===== src/rtl/fault_event_logger.sv =====
// Fault event logger: FIFO buffering of watchdog fault events with sticky fatal map, drop counter and irq.
// Latency: an accepted event is visible on rd_valid/rd_data one cycle after acceptance (no same-cycle bypass).
// Backpressure: evt_ready is always 1; an event arriving while full with no pop is dropped and counted.
//
// Ports:
//   clk, rst_n            clock, asynchronous active-low reset
//   evt_valid/evt_ready   event strobe from the watchdog; ready tied high
//   evt_severity/code/ch  event payload {severity, code, channel}
//   rd_valid/rd_pop       FIFO non-empty / host pop of the head entry
//   rd_data               head entry {severity, code, ch}, first-word fall-through
//   rd_level              occupancy 0..DEPTH
//   drop_cnt/drop_clr     saturating count of events lost to a full FIFO, and its clear
//   fatal_map/fatal_clr   sticky per-channel fatal bits (severity >= 3), per-bit clear
//   irq/irq_clr           sticky interrupt, and its clear
//   rd_ts                 head entry timestamp (only with FAULT_LOG_TIMESTAMP_EN defined)
// Build option: define FAULT_LOG_TIMESTAMP_EN to capture a free-running 32-bit cycle count per entry.
module fault_event_logger #(
  parameter int NUM_CH      = 8,
  parameter int DEPTH       = 16,
  parameter int IRQ_SEV_MIN = 3,
  parameter int DROP_W      = 8,
  localparam int CHW        = $clog2(NUM_CH),
  localparam int AW         = $clog2(DEPTH),
  localparam int DW         = 12 + CHW
) (
  input  logic              clk,
  input  logic              rst_n,
  input  logic              evt_valid,
  output logic              evt_ready,
  input  logic [3:0]        evt_severity,
  input  logic [7:0]        evt_code,
  input  logic [CHW-1:0]    evt_ch,
  output logic              rd_valid,
  input  logic              rd_pop,
  output logic [DW-1:0]     rd_data,
  output logic [AW:0]       rd_level,
  output logic [DROP_W-1:0] drop_cnt,
  input  logic              drop_clr,
  output logic [NUM_CH-1:0] fatal_map,
  input  logic [NUM_CH-1:0] fatal_clr,
  output logic              irq,
`ifdef FAULT_LOG_TIMESTAMP_EN
  input  logic              irq_clr,
  output logic [31:0]       rd_ts
`else
  input  logic              irq_clr
`endif
);

  localparam logic [AW:0] LVL_FULL = (AW+1)'(DEPTH);

  logic [DW-1:0]     mem [DEPTH];
  logic [AW-1:0]     wr_ptr;
  logic [AW-1:0]     rd_ptr;
  logic [AW:0]       level;
  logic              full;
  logic              push;
  logic              pop;
  logic              drop;
  logic              drop_inc;
  logic              sev_fatal;
  logic              sev_irq;
  logic              ch_ok;
  logic [NUM_CH-1:0] fatal_set;

  assign evt_ready = 1'b1;
  assign full      = (level == LVL_FULL);
  assign rd_valid  = (level != '0);
  assign rd_level  = level;
  assign pop       = rd_pop && rd_valid;
  // A pop in the same cycle frees the slot, so a full FIFO still accepts.
  assign push      = evt_valid && (!full || pop);
  assign drop      = evt_valid && full && !pop;
  // Counter moves on a drop unless saturated; a clear with a drop restarts at 1.
  assign drop_inc  = drop && (drop_clr || (drop_cnt != '1));
  assign sev_fatal = evt_valid && (evt_severity >= 4'd3);
  assign sev_irq   = evt_valid && (32'(evt_severity) >= IRQ_SEV_MIN);
  // Out-of-range channel ids are still logged but never touch the map.
  assign ch_ok     = (32'(evt_ch) < NUM_CH);

  // Head is gated so the read port idles at zero while empty.
  assign rd_data   = rd_valid ? mem[rd_ptr] : '0;

  always_comb begin
    fatal_set = '0;
    if (sev_fatal && ch_ok) fatal_set[evt_ch] = 1'b1;
  end

  always_ff @(posedge clk) begin
    if (push) mem[wr_ptr] <= {evt_severity, evt_code, evt_ch};
  end

  always_ff @(posedge clk or negedge rst_n) begin
    if (!rst_n) begin
      wr_ptr <= '0;
      rd_ptr <= '0;
      level  <= '0;
    end else begin
      if (push) wr_ptr <= wr_ptr + AW'(1);
      if (pop)  rd_ptr <= rd_ptr + AW'(1);
      case ({push, pop})
        2'b10:   level <= level + (AW+1)'(1);
        2'b01:   level <= level - (AW+1)'(1);
        default: level <= level;
      endcase
    end
  end

  always_ff @(posedge clk or negedge rst_n) begin
    if (!rst_n) begin
      drop_cnt  <= '0;
      fatal_map <= '0;
      irq       <= 1'b0;
    end else begin
      if (drop_clr)      drop_cnt <= drop ? DROP_W'(1) : '0;
      else if (drop_inc) drop_cnt <= drop_cnt + DROP_W'(1);
      // New sets take priority over clears in the same cycle.
      fatal_map <= (fatal_map & ~fatal_clr) | fatal_set;
      irq       <= (irq && !irq_clr) || sev_irq || drop_inc;
    end
  end

`ifdef FAULT_LOG_TIMESTAMP_EN
  logic [31:0] ts_cnt;
  logic [31:0] ts_mem [DEPTH];

  always_ff @(posedge clk or negedge rst_n) begin
    if (!rst_n) ts_cnt <= '0;
    else        ts_cnt <= ts_cnt + 32'd1;
  end

  // Stamp is the counter value at the accepting edge.
  always_ff @(posedge clk) begin
    if (push) ts_mem[wr_ptr] <= ts_cnt;
  end

  assign rd_ts = rd_valid ? ts_mem[rd_ptr] : '0;
`else
  // No timestamp counter or storage in this build.
`endif

endmodule


===== config.mk =====
export PLATFORM = ihp-sg13g2
export DESIGN_NAME = fault_event_logger
export DESIGN_NICKNAME = d
export VERILOG_FILES = /design/src/rtl/fault_event_logger.sv
export SDC_FILE = /design/constraint.sdc
export NUM_CORES = 1
export LEC_CHECK = 0
export BUFFER_PORTS_ARGS = -buffer_cell sg13g2_buf_2
export CAP_MARGIN = 0
export CORE_MARGIN = 18
export CORE_UTILIZATION = 40
export CTS_BUF_LIST = sg13g2_buf_8
export CTS_CLUSTER_DIAMETER = 150
export CTS_CLUSTER_SIZE = 8
export DETAILED_ROUTE_END_ITERATION = 16
export GPL_ROUTABILITY_DRIVEN = 0
export GPL_TIMING_DRIVEN = 0
export PLACE_DENSITY = 0.59
export REMOVE_ABC_BUFFERS = 1
export SYNTH_ARGS = -nofsm -noshare
export SYNTH_HDL_FRONTEND = slang
export SYNTH_SLANG_ARGS = --single-unit

===== constraint.sdc =====
create_clock -name clk -period 3.9 [get_ports clk]
set_clock_uncertainty 0.05 [all_clocks]
set_input_delay 1.17 -clock clk [delete_from_list [all_inputs] [get_ports clk]]
set_output_delay 1.17 -clock clk [all_outputs]
set_load 0.03 [all_outputs]

==> results.py, run 1 <==
metrics = {
    "pwr": {
        "p_leak_nw": 2090,
        "p_int_mw": 8.35,
        "power.net_switching_mw": 2.55,
        "p_sw_frac": 0.234,
        "clockPowerShare": 0.151,
        "power_density_nw_per_um2": 410,
        "comb_power_share": 0.303,
        "fin_total_pwr_mw": 10.9,
        "power_frac_seq": 0.546,
        "ir_worst_vdd_mv": 3.77,
    },
    "setup_path": {
        "crit_path_frequent_cell": "buf_1",
        "crit_required_ps": 2680,
        "critical_path_class": "reg -> out",
        "cp_max_fo": 8,
        "crit_path_end_kind": "primary output",
        "critPathSlowestCell": "buf_1",
        "path_delay_family": "buffers and inverters",
        "path_buf_inv": 5,
        "crit_arrival_ps": 2300,
        "critPathLaunchType": "flip-flop",
        "cp_slowest_stage_delay_ps": 380,
        "crit_path_cell_trace": "buf_1, buf_1, buf_1, buf_1, mux4_1, nand2b_1, o21ai_1, a21oi_1, buf_2",
    },
    "finish": {
        "layout.nets": 1286,
        "post-route-util": 0.463,
        "drive_above_1_share": 0.122,
        "diodes": 0,
        "syn_to_final_growth_pct": 13.7,
    },
    "floorplanning": {
        "io_pins": 68,
        "die-area_um2": 77100,
        "num_rows": 63,
        "coreArea_um2": 57400,
        "fp.dieH_um": 278,
        "dieWidth_um": 278,
        "initial_core_util": 0.407,
        "taps": 0,
    },
    "sta": {
        "setup_ws_ps": 377,
        "report.final.slew_viol_count": 0,
        "whs_ps": 238,
        "setup_violations": 0,
        "drv_fanout": 0,
        "hold_viol": 0,
        "finalCritPeriodShare": 0.903,
        "min_period_ps": 3520,
        "tightest_slew_ps": 433,
        "maxSlewHeadroom": 0.827,
        "max_freq_ghz": 0.284,
        "rsz0062_at_grt": "no",
    },
    "global_routing": {
        "antenna_found_initial": 0,
        "grt_pass1_wl_um": 64000,
        "grt_pass1_vias": 8232,
        "grt_max_degree": 9,
        "grt.total_usage": 0.0738,
        "overflow": 0,
    },
    "min_path": {
        "hp-class": "reg -> reg",
    },
    "yosys": {
        "seq_area_frac_synth": 0.566,
        "syn_area_per_cell_um2": 26.5,
        "synth_warnings": 1,
        "synth_area_leader_cell": "dfrbpq_1",
        "synthesis.area_um2": 23400,
        "ys_seq_elements": 270,
        "synth_cells": 882,
        "synth_ff_type": "dfrbpq_1",
        "synth_top_area_share": 0.566,
        "synth.distinct_cells": 38,
        "synth_area_leaders": "dfrbpq_1 (57%), mux2_1 (19%), mux4_1 (9.8%)",
    },
    "clock_tree": {
        "cts_tree": "done",
        "clk_pin_slew_ps": 30,
        "clk_latency_ps": 290,
        "clock-sinks": 270,
        "cts_hold_buf": 0,
        "cts_resized": 0,
        "cts_buffer_depth": 3,
        "cts_setup_buffers": 0,
        "root_buffer": "buf_8",
        "numCtsBuffers": 43,
        "h-tree-depth": 3,
    },
    "placed_design": {
        "portBuffers": 66,
        "dp_hpwl_um": 31600,
        "post-place-ws_ps": 635,
    },
    "run": {
        "max-cap-violations": 0,
    },
    "detailed_routing": {
        "drt_iter0_drc": 266,
        "wl_per_cell_um": 34.1,
        "num_vias": 7416,
        "detail-route-antenna-nets": 0,
        "firstDrtPassIters": 4,
        "drc": 0,
        "viasPerCell": 5.88,
        "wl_um": 43000,
    },
    "status": {
        "status": "completed",
    },
}
## placed cells by master, fill, tap and decap left out, types with 2 or more instances in the layout
cell      synthesis  layout
and2_1            2       2
xnor2_1           7       7
nand3b_1          2       2
a21o_2            3       3
nor2_1            5       5
nand2_1          13      13
dfrbpq_1        270     270
buf_1            45     114
nand2_2           7       7
a21oi_2           3       3
nor2_2            9       9
inv_1             6       6
mux2_1          245     245
or4_1             2       2
xor2_1            6       6
nand4_1           3       3
nand2b_1         30      30
tiehi             1     241
nand3_1           6       6
buf_8            21      49
mux4_1           60      60
a21oi_1          24      24
or3_1             4       4
mux2_2           14      14
nor3_1            4       4
o21ai_1          49      49
or2_1             6       6
buf_2            14      66
nor2b_1           4       4
## state kept, by name (all words and copies together) (netlist names)
signal     count
rd_ptr         4
fatal_map      8
mem          240
rd_level       5
wr_ptr         4
irq            1
drop_cnt       8
## power groups by stage
stage	clock [mW]	sequential, mW	combinational [mW]
global placement	0	6.36	3.23
detailed placement	0	6.00	3.34
CTS	1.66	5.96	3.36
floorplan	0	6.09	2.49
finish	1.65	5.96	3.30
global route	1.76	6.05	3.59
## metal layers
layer | vias to the layer above | track usage | wire (µm) | part of all wire
Metal5 | - | 0 | 0 | 0
Metal4 | 0 | 0 | 365 | 0.0085
Metal3 | 33 | 0.127 | 20300 | 0.47
Metal2 | 3398 | 0.172 | 22300 | 0.52
Metal1 | 3985 | - | - | -
## layout make-up
type	count	area [µm²]
fillers	3208	30800
flip-flops and latches	270	13200
multi-input cells	515	8960
tie cells	241	1750
repair buffers	180	1430
clock buffers	49	1160
inverters	6	32.7
clock inverters	1	7.26
## path summary, 6_finish.rpt
path                           endpoint         start  cells after the start  slack, ps
max                         rd_data[12]     rd_ptr[0]                      9        380
min                        fatal_map[5]  fatal_map[5]                      2        240
max reg2reg                   mem[3][7]   rd_level[1]                      8       1830
min reg2reg                fatal_map[5]  fatal_map[5]                      2        240
max in group asynchronous   rd_level[0]         rst_n                      3       2280
min in group asynchronous   rd_level[4]         rst_n                      2       1200
## stage by stage
stage	cells	setup TNS (ps)	instance area [µm²]
CTS	1262	0	26600
global route	1262	0	26600
floorplan	1032	0	24000
global placement	1098	-8430	24600
detailed placement	1212	0	25400
finish	1262	0	26600
## worst reg2reg max path, stage delays in order (launching register included)
cell and delay, ps:
dfrbpq_1 180, buf_1 140, nor4_2 160, buf_1 220, a21oi_2 120, nand2_2 50
buf_1 350, buf_1 420, mux2_1 250
## cell usage after synthesis (3+ instances only)
master / n
nand2b_1: 30
mux2_1: 245
nor3_1: 4
a21oi_2: 3
mux2_2: 14
xnor2_1: 7
inv_1: 6
buf_4: 9
mux4_1: 60
nor2b_1: 4
or3_1: 4
nor2_1: 5
buf_2: 14
dfrbpq_1: 270
nand4_1: 3
nand2_1: 13
o21ai_1: 49
buf_1: 45
nand2_2: 7
buf_8: 21
or2_1: 6
xor2_1: 6
nand3_1: 6
a21o_2: 3
a21oi_1: 24
nor2_2: 9
## cells by family after synthesis
logic type	after synthesis	share of synthesized area
xor gates and xnor gates	13	0.00808
buffers and inverters	96	0.0496
other	1	0.000311
AOI/OAI and AO/OA	81	0.0331
and+or+nand+nor	102	0.0424
muxes	319	0.300
DFF	270	0.566
Note: power is estimated with default switching activity, not from simulation.
==> run 2, diff against run 1 <==
--- a/config.mk
+++ b/config.mk
@@ -15,7 +15,7 @@
 export DETAILED_ROUTE_END_ITERATION = 16
 export GPL_ROUTABILITY_DRIVEN = 0
 export GPL_TIMING_DRIVEN = 0
-export PLACE_DENSITY = 0.59
+export PLACE_DENSITY = 0.61
 export REMOVE_ABC_BUFFERS = 1
 export SYNTH_ARGS = -nofsm -noshare
 export SYNTH_HDL_FRONTEND = slang
==> constraint.sdc (replaced) <==
create_clock -name clk -period 2.9 [get_ports clk]
set_clock_uncertainty 0.05 [all_clocks]
set_input_delay 0.87 -clock clk [delete_from_list [all_inputs] [get_ports clk]]
set_output_delay 0.87 -clock clk [all_outputs]
set_load 0.03 [all_outputs]
==> results.py, run 2 (synthesis results as in run 1) <==
metrics = {
    "status": {
        "status": "completed",
    },
    "global_routing": {
        "grt_max_degree": 9,
        "grt_use_metal4": 0.00241,
        "grt.total_usage": 0.0725,
        "grt_pass1_vias": 8191,
        "grt_use_metal3": 0.126,
        "antenna_found_initial": 0,
        "grt_pass1_wl_um": 63200,
        "grt_use_metal2": 0.166,
        "grt-busiest-layer": "Metal2",
        "overflow": 0,
    },
    "clock_tree": {
        "h-tree-depth": 3,
        "clock-sinks": 270,
        "root_buffer": "buf_8",
        "clk_latency_ps": 280,
        "cts_tree": "done",
        "clk_pin_slew_ps": 30,
        "numCtsBuffers": 43,
        "cts_setup_buffers": 0,
        "cts_buffer_depth": 3,
    },
    "sta": {
        "drv_fanout": 0,
        "rsz0062_at_grt": "no",
        "setup_violations": 0,
        "tightest_slew_ps": 416,
        "report.final.slew_viol_count": 0,
        "hold_viol": 0,
        "max_freq_ghz": 0.371,
        "min_period_ps": 2700,
        "maxSlewHeadroom": 0.834,
        "finalCritPeriodShare": 0.930,
    },
    "pwr": {
        "p_int_mw": 11.2,
        "ir_worst_vdd_mv": 6.95,
        "p_sw_frac": 0.233,
        "p_leak_nw": 2080,
        "power_density_nw_per_um2": 551,
        "power.net_switching_mw": 3.42,
        "clockPowerShare": 0.150,
        "fin_total_pwr_mw": 14.7,
        "comb_power_share": 0.302,
        "power_frac_seq": 0.548,
    },
    "floorplanning": {
        "num_rows": 63,
        "taps": 0,
        "initial_core_util": 0.407,
        "coreArea_um2": 57400,
        "die-area_um2": 77100,
        "dieWidth_um": 278,
        "io_pins": 68,
        "fp.dieH_um": 278,
    },
    "finish": {
        "regMostFlops": "mem",
        "multi_input_area_um2": 8960,
        "regArea_um2": 13200,
        "instances_no_fill": 1262,
        "diodes": 0,
        "reg.largest.list": "mem x240, drop_cnt x8, fatal_map x8",
        "final_common_cell": "dfrbpq_1",
        "syn_to_final_growth_pct": 13.8,
        "drive_above_1_share": 0.132,
        "layout.nets": 1286,
        "largest_reg_flops": 240,
        "final_cell_mix": "dfrbpq_1 (270), mux2_1 (245), tiehi (241)",
        "nFillCells": 3210,
    },
    "detailed_routing": {
        "viasPerCell": 5.91,
        "firstDrtPassIters": 4,
        "detail-route-antenna-nets": 0,
        "wl_per_cell_um": 33.7,
        "drc": 0,
        "drt_iter0_drc": 273,
        "num_vias": 7459,
        "wl_um": 42500,
    },
    "placed_design": {
        "portBuffers": 66,
        "dp.cells": 1212,
        "dp_hpwl_um": 31400,
    },
    "setup_path": {
        "crit_path_end_kind": "primary output",
        "crit_arrival_ps": 1780,
        "critPathLaunchType": "flip-flop",
        "critical_path_class": "reg -> out",
        "cp_max_fo": 7,
        "crit_required_ps": 1980,
    },
    "run": {
        "max-cap-violations": 0,
    },
    "min_path": {
        "hp-class": "reg -> reg",
    },
}
## run 2: power groups by stage
stage	clock network (mW)	logic, mW	registers, mW
floorplan	0	3.35	8.19
global placement	0	4.34	8.55
detailed placement	0	4.45	8.09
CTS	2.22	4.48	8.05
global route	2.36	4.78	8.17
finish	2.20	4.43	8.03
## run 2: timing repair
item,CTS,global route
pin swaps,0,0
hold buffers,0,0
resized for setup,3,10
endpoints found under the setup margin,4,12
## run 2: worst max-delay path, stage by stage (launching register included)
cell,delay (ps)
dfrbpq_1,250
buf_1,220
buf_1,310
mux4_1,310
mux2_1,130
o21ai_1,90
a21oi_1,50
buf_2,130
## run 2: worst paths after layout
path / startpoint / depth (start not counted) / end / slack (ps)
worst max-delay path: rd_ptr[2] / 7 / rd_data[0] / 200
worst min-delay path: fatal_map[6] / 2 / fatal_map[6] / 240
worst max register to register: rd_level[4] / 7 / mem[0][7] / 900
worst min register to register: fatal_map[6] / 2 / fatal_map[6] / 240
max in group asynchronous: rst_n / 3 / wr_ptr[0] / 1650
min in group asynchronous: rst_n / 2 / rd_level[3] / 840
## run 2: stage by stage
stage	instance area [µm²]	setup slack, ps	hold WS, ps	util	TNS [ps]
floorplan	24000	-283	236	-	-3620
global placement	24600	-1330	237	0.428	-17920
CTS	26600	31.0	241	0.463	0
global route	26600	17.8	254	0.463	0
finish	26600	203	239	0.463	0
detailed placement	25400	105	230	0.443	0
## run 2: layout make-up
class,count,area share
clock buffer,49,0.0435
inverter,6,0.00123
clock inverter,1,0.000273
timing repair buffer,180,0.0547
sequential,270,0.497
tie,241,0.0658
multi-input combinational,515,0.337
## run 2: routing by layer
layer | up-vias | wire, µm | share of wire
Metal1 | 3996 | - | -
Metal2 | 3409 | 21800 | 0.51
Metal3 | 54 | 20100 | 0.47
Metal4 | 0 | 574 | 0.014
Metal5 | - | 0 | 0
==> run 3, diff against run 2 <==
--- a/config.mk
+++ b/config.mk
@@ -8,14 +8,14 @@
 export BUFFER_PORTS_ARGS = -buffer_cell sg13g2_buf_2
 export CAP_MARGIN = 0
 export CORE_MARGIN = 18
-export CORE_UTILIZATION = 40
+export CORE_UTILIZATION = 30
 export CTS_BUF_LIST = sg13g2_buf_8
 export CTS_CLUSTER_DIAMETER = 150
 export CTS_CLUSTER_SIZE = 8
 export DETAILED_ROUTE_END_ITERATION = 16
 export GPL_ROUTABILITY_DRIVEN = 0
 export GPL_TIMING_DRIVEN = 0
-export PLACE_DENSITY = 0.61
+export PLACE_DENSITY = 0.49
 export REMOVE_ABC_BUFFERS = 1
 export SYNTH_ARGS = -nofsm -noshare
 export SYNTH_HDL_FRONTEND = slang
==> results.py, run 3 (synthesis results as in run 1) <==
metrics = {
    "clock_tree": {
        "clk_pin_slew_ps": 30,
        "clk_latency_ps": 290,
        "cts_buffer_depth": 3,
        "cts_setup_buffers": 0,
        "cts_tree": "done",
        "numCtsBuffers": 43,
        "clock-sinks": 270,
        "h-tree-depth": 3,
        "root_buffer": "buf_8",
    },
    "setup_path": {
        "crit_required_ps": 1980,
        "critPathLaunchType": "flip-flop",
        "cp_slowest_stage_delay_ps": 250,
        "crit_path_end_kind": "primary output",
        "cp_max_fo": 8,
        "critical_path_class": "reg -> out",
        "critPathSlowestCell": "mux4_1",
        "crit_arrival_ps": 1790,
        "crit_path_cell_trace": "buf_2, buf_4, buf_4, mux4_1, mux2_1, o21ai_1, a21oi_1, buf_2",
    },
    "finish": {
        "final_common_cell": "dfrbpq_1",
        "final_cell_mix": "dfrbpq_1 (270), mux2_1 (245), tiehi (241)",
        "syn_to_final_growth_pct": 14.0,
        "largest_reg_flops": 240,
        "layout.nets": 1286,
        "nFillCells": 4773,
        "drive_above_1_share": 0.137,
        "regMostFlops": "mem",
        "reg.largest.list": "mem x240, drop_cnt x8, fatal_map x8",
        "diodes": 0,
    },
    "global_routing": {
        "antenna_found_initial": 0,
        "grt_max_degree": 9,
        "overflow": 0,
        "grt.total_usage": 0.0618,
        "grt_pass1_vias": 8284,
        "grt_pass1_wl_um": 67600,
    },
    "sta": {
        "min_period_ps": 2710,
        "max_freq_ghz": 0.370,
        "setup_violations": 0,
        "finalCritPeriodShare": 0.933,
        "hold_viol": 0,
        "final.setup.tns_ps": 0,
        "drv_fanout": 0,
        "whs_ps": 240,
        "setup_ws_ps": 194,
        "tightest_slew_ps": 471,
        "maxSlewHeadroom": 0.812,
        "rsz0062_at_grt": "no",
        "report.final.slew_viol_count": 0,
    },
    "detailed_routing": {
        "metal4_length_um": 183,
        "detail-route-antenna-nets": 0,
        "wl_per_cell_um": 37.1,
        "firstDrtPassIters": 4,
        "wl_um": 46900,
        "dr_wl_metal3_um": 22100,
        "drc": 0,
        "drt_iter0_drc": 203,
        "viasPerCell": 5.95,
        "num_vias": 7515,
        "wl_metal2_um": 24600,
    },
    "run": {
        "max-cap-violations": 0,
    },
    "pwr": {
        "power_density_nw_per_um2": 554,
        "p_leak_nw": 3290,
        "ir_worst_vdd_mv": 4.76,
        "fin_total_pwr_mw": 14.8,
    },
    "floorplanning": {
        "coreArea_um2": 76800,
        "initial_core_util": 0.304,
        "fp.dieH_um": 315,
        "dieWidth_um": 315,
        "die-area_um2": 99200,
        "num_rows": 73,
        "io_pins": 68,
        "taps": 0,
    },
    "placed_design": {
        "dp_hpwl_um": 33600,
        "post-place-ws_ps": -60.5,
        "portBuffers": 66,
    },
    "status": {
        "status": "completed",
    },
    "min_path": {
        "hp-class": "reg -> reg",
    },
}
run 3: cell types whose count changed in the layout (fill, tap and decap cells not counted):
cell,change
buf_1,-7
buf_2,+2
buf_4,+5
run 3: timing repair:
action                     CTS  global route
setup endpoints to repair   11            13
hold buffers                 0             0
cloned                       0             0
gates resized for setup     14            11
pin swaps                    0             0
run 3: area by class of cell:
class	instances	area (µm²)	area share
Sequential cell	270	13200	0.497
Multi-Input combinational cell	515	8960	0.337
Tie cell	241	1750	0.0657
Timing Repair Buffer	180	1490	0.0561
Clock buffer	49	1160	0.0434
Inverter	6	32.7	0.00123
Clock inverter	1	7.26	0.000273
run 3: path summary, 6_finish.rpt:
| path | from | to | slack [ps] | cells after the start |
|---|---|---|---|---|
| min in group asynchronous | rst_n | rd_level[0] | 970 | 2 |
| hold reg to reg | fatal_map[3] | fatal_map[3] | 240 | 2 |
| setup / recovery | rd_ptr[2] | rd_data[0] | 190 | 8 |
| hold / removal | fatal_map[3] | fatal_map[3] | 240 | 2 |
| setup reg to reg | rd_level[1] | mem[15][8] | 840 | 8 |
| max in group asynchronous | rst_n | drop_cnt[4] | 1510 | 3 |
run 3: metrics by stage:
| stage | utilization | cell area [µm²] | cells |
|---|---|---|---|
| global placement | 0.320 | 24600 | 1098 |
| CTS | 0.346 | 26600 | 1262 |
| global route | 0.347 | 26600 | 1262 |
| floorplan | - | 24000 | 1032 |
| finish | 0.347 | 26600 | 1262 |
| detailed placement | 0.331 | 25400 | 1212 |
run 3: worst max-delay path, delay by kind of cell (launching register included):
kind / cells / cell delay, ps
mux: 2 / 370
flops: 1 / 220
buf+inv: 4 / 730
compound gates: 2 / 170
run 3: metal layers:
metal / global-route usage / part of all wire / vias up
Metal1: - / - / 3995
Metal2: 0.144 / 0.53 / 3495
Metal3: 0.106 / 0.47 / 25
Metal4: 0 / 0.0039 / 0
Metal5: 0 / 0 / -
run 3: power by group:
group	total [mW]	internal [mW]	switching, mW
sequential	8.01	7.42	0.594
combinational	4.52	2.59	1.93
clock	2.23	1.25	0.985
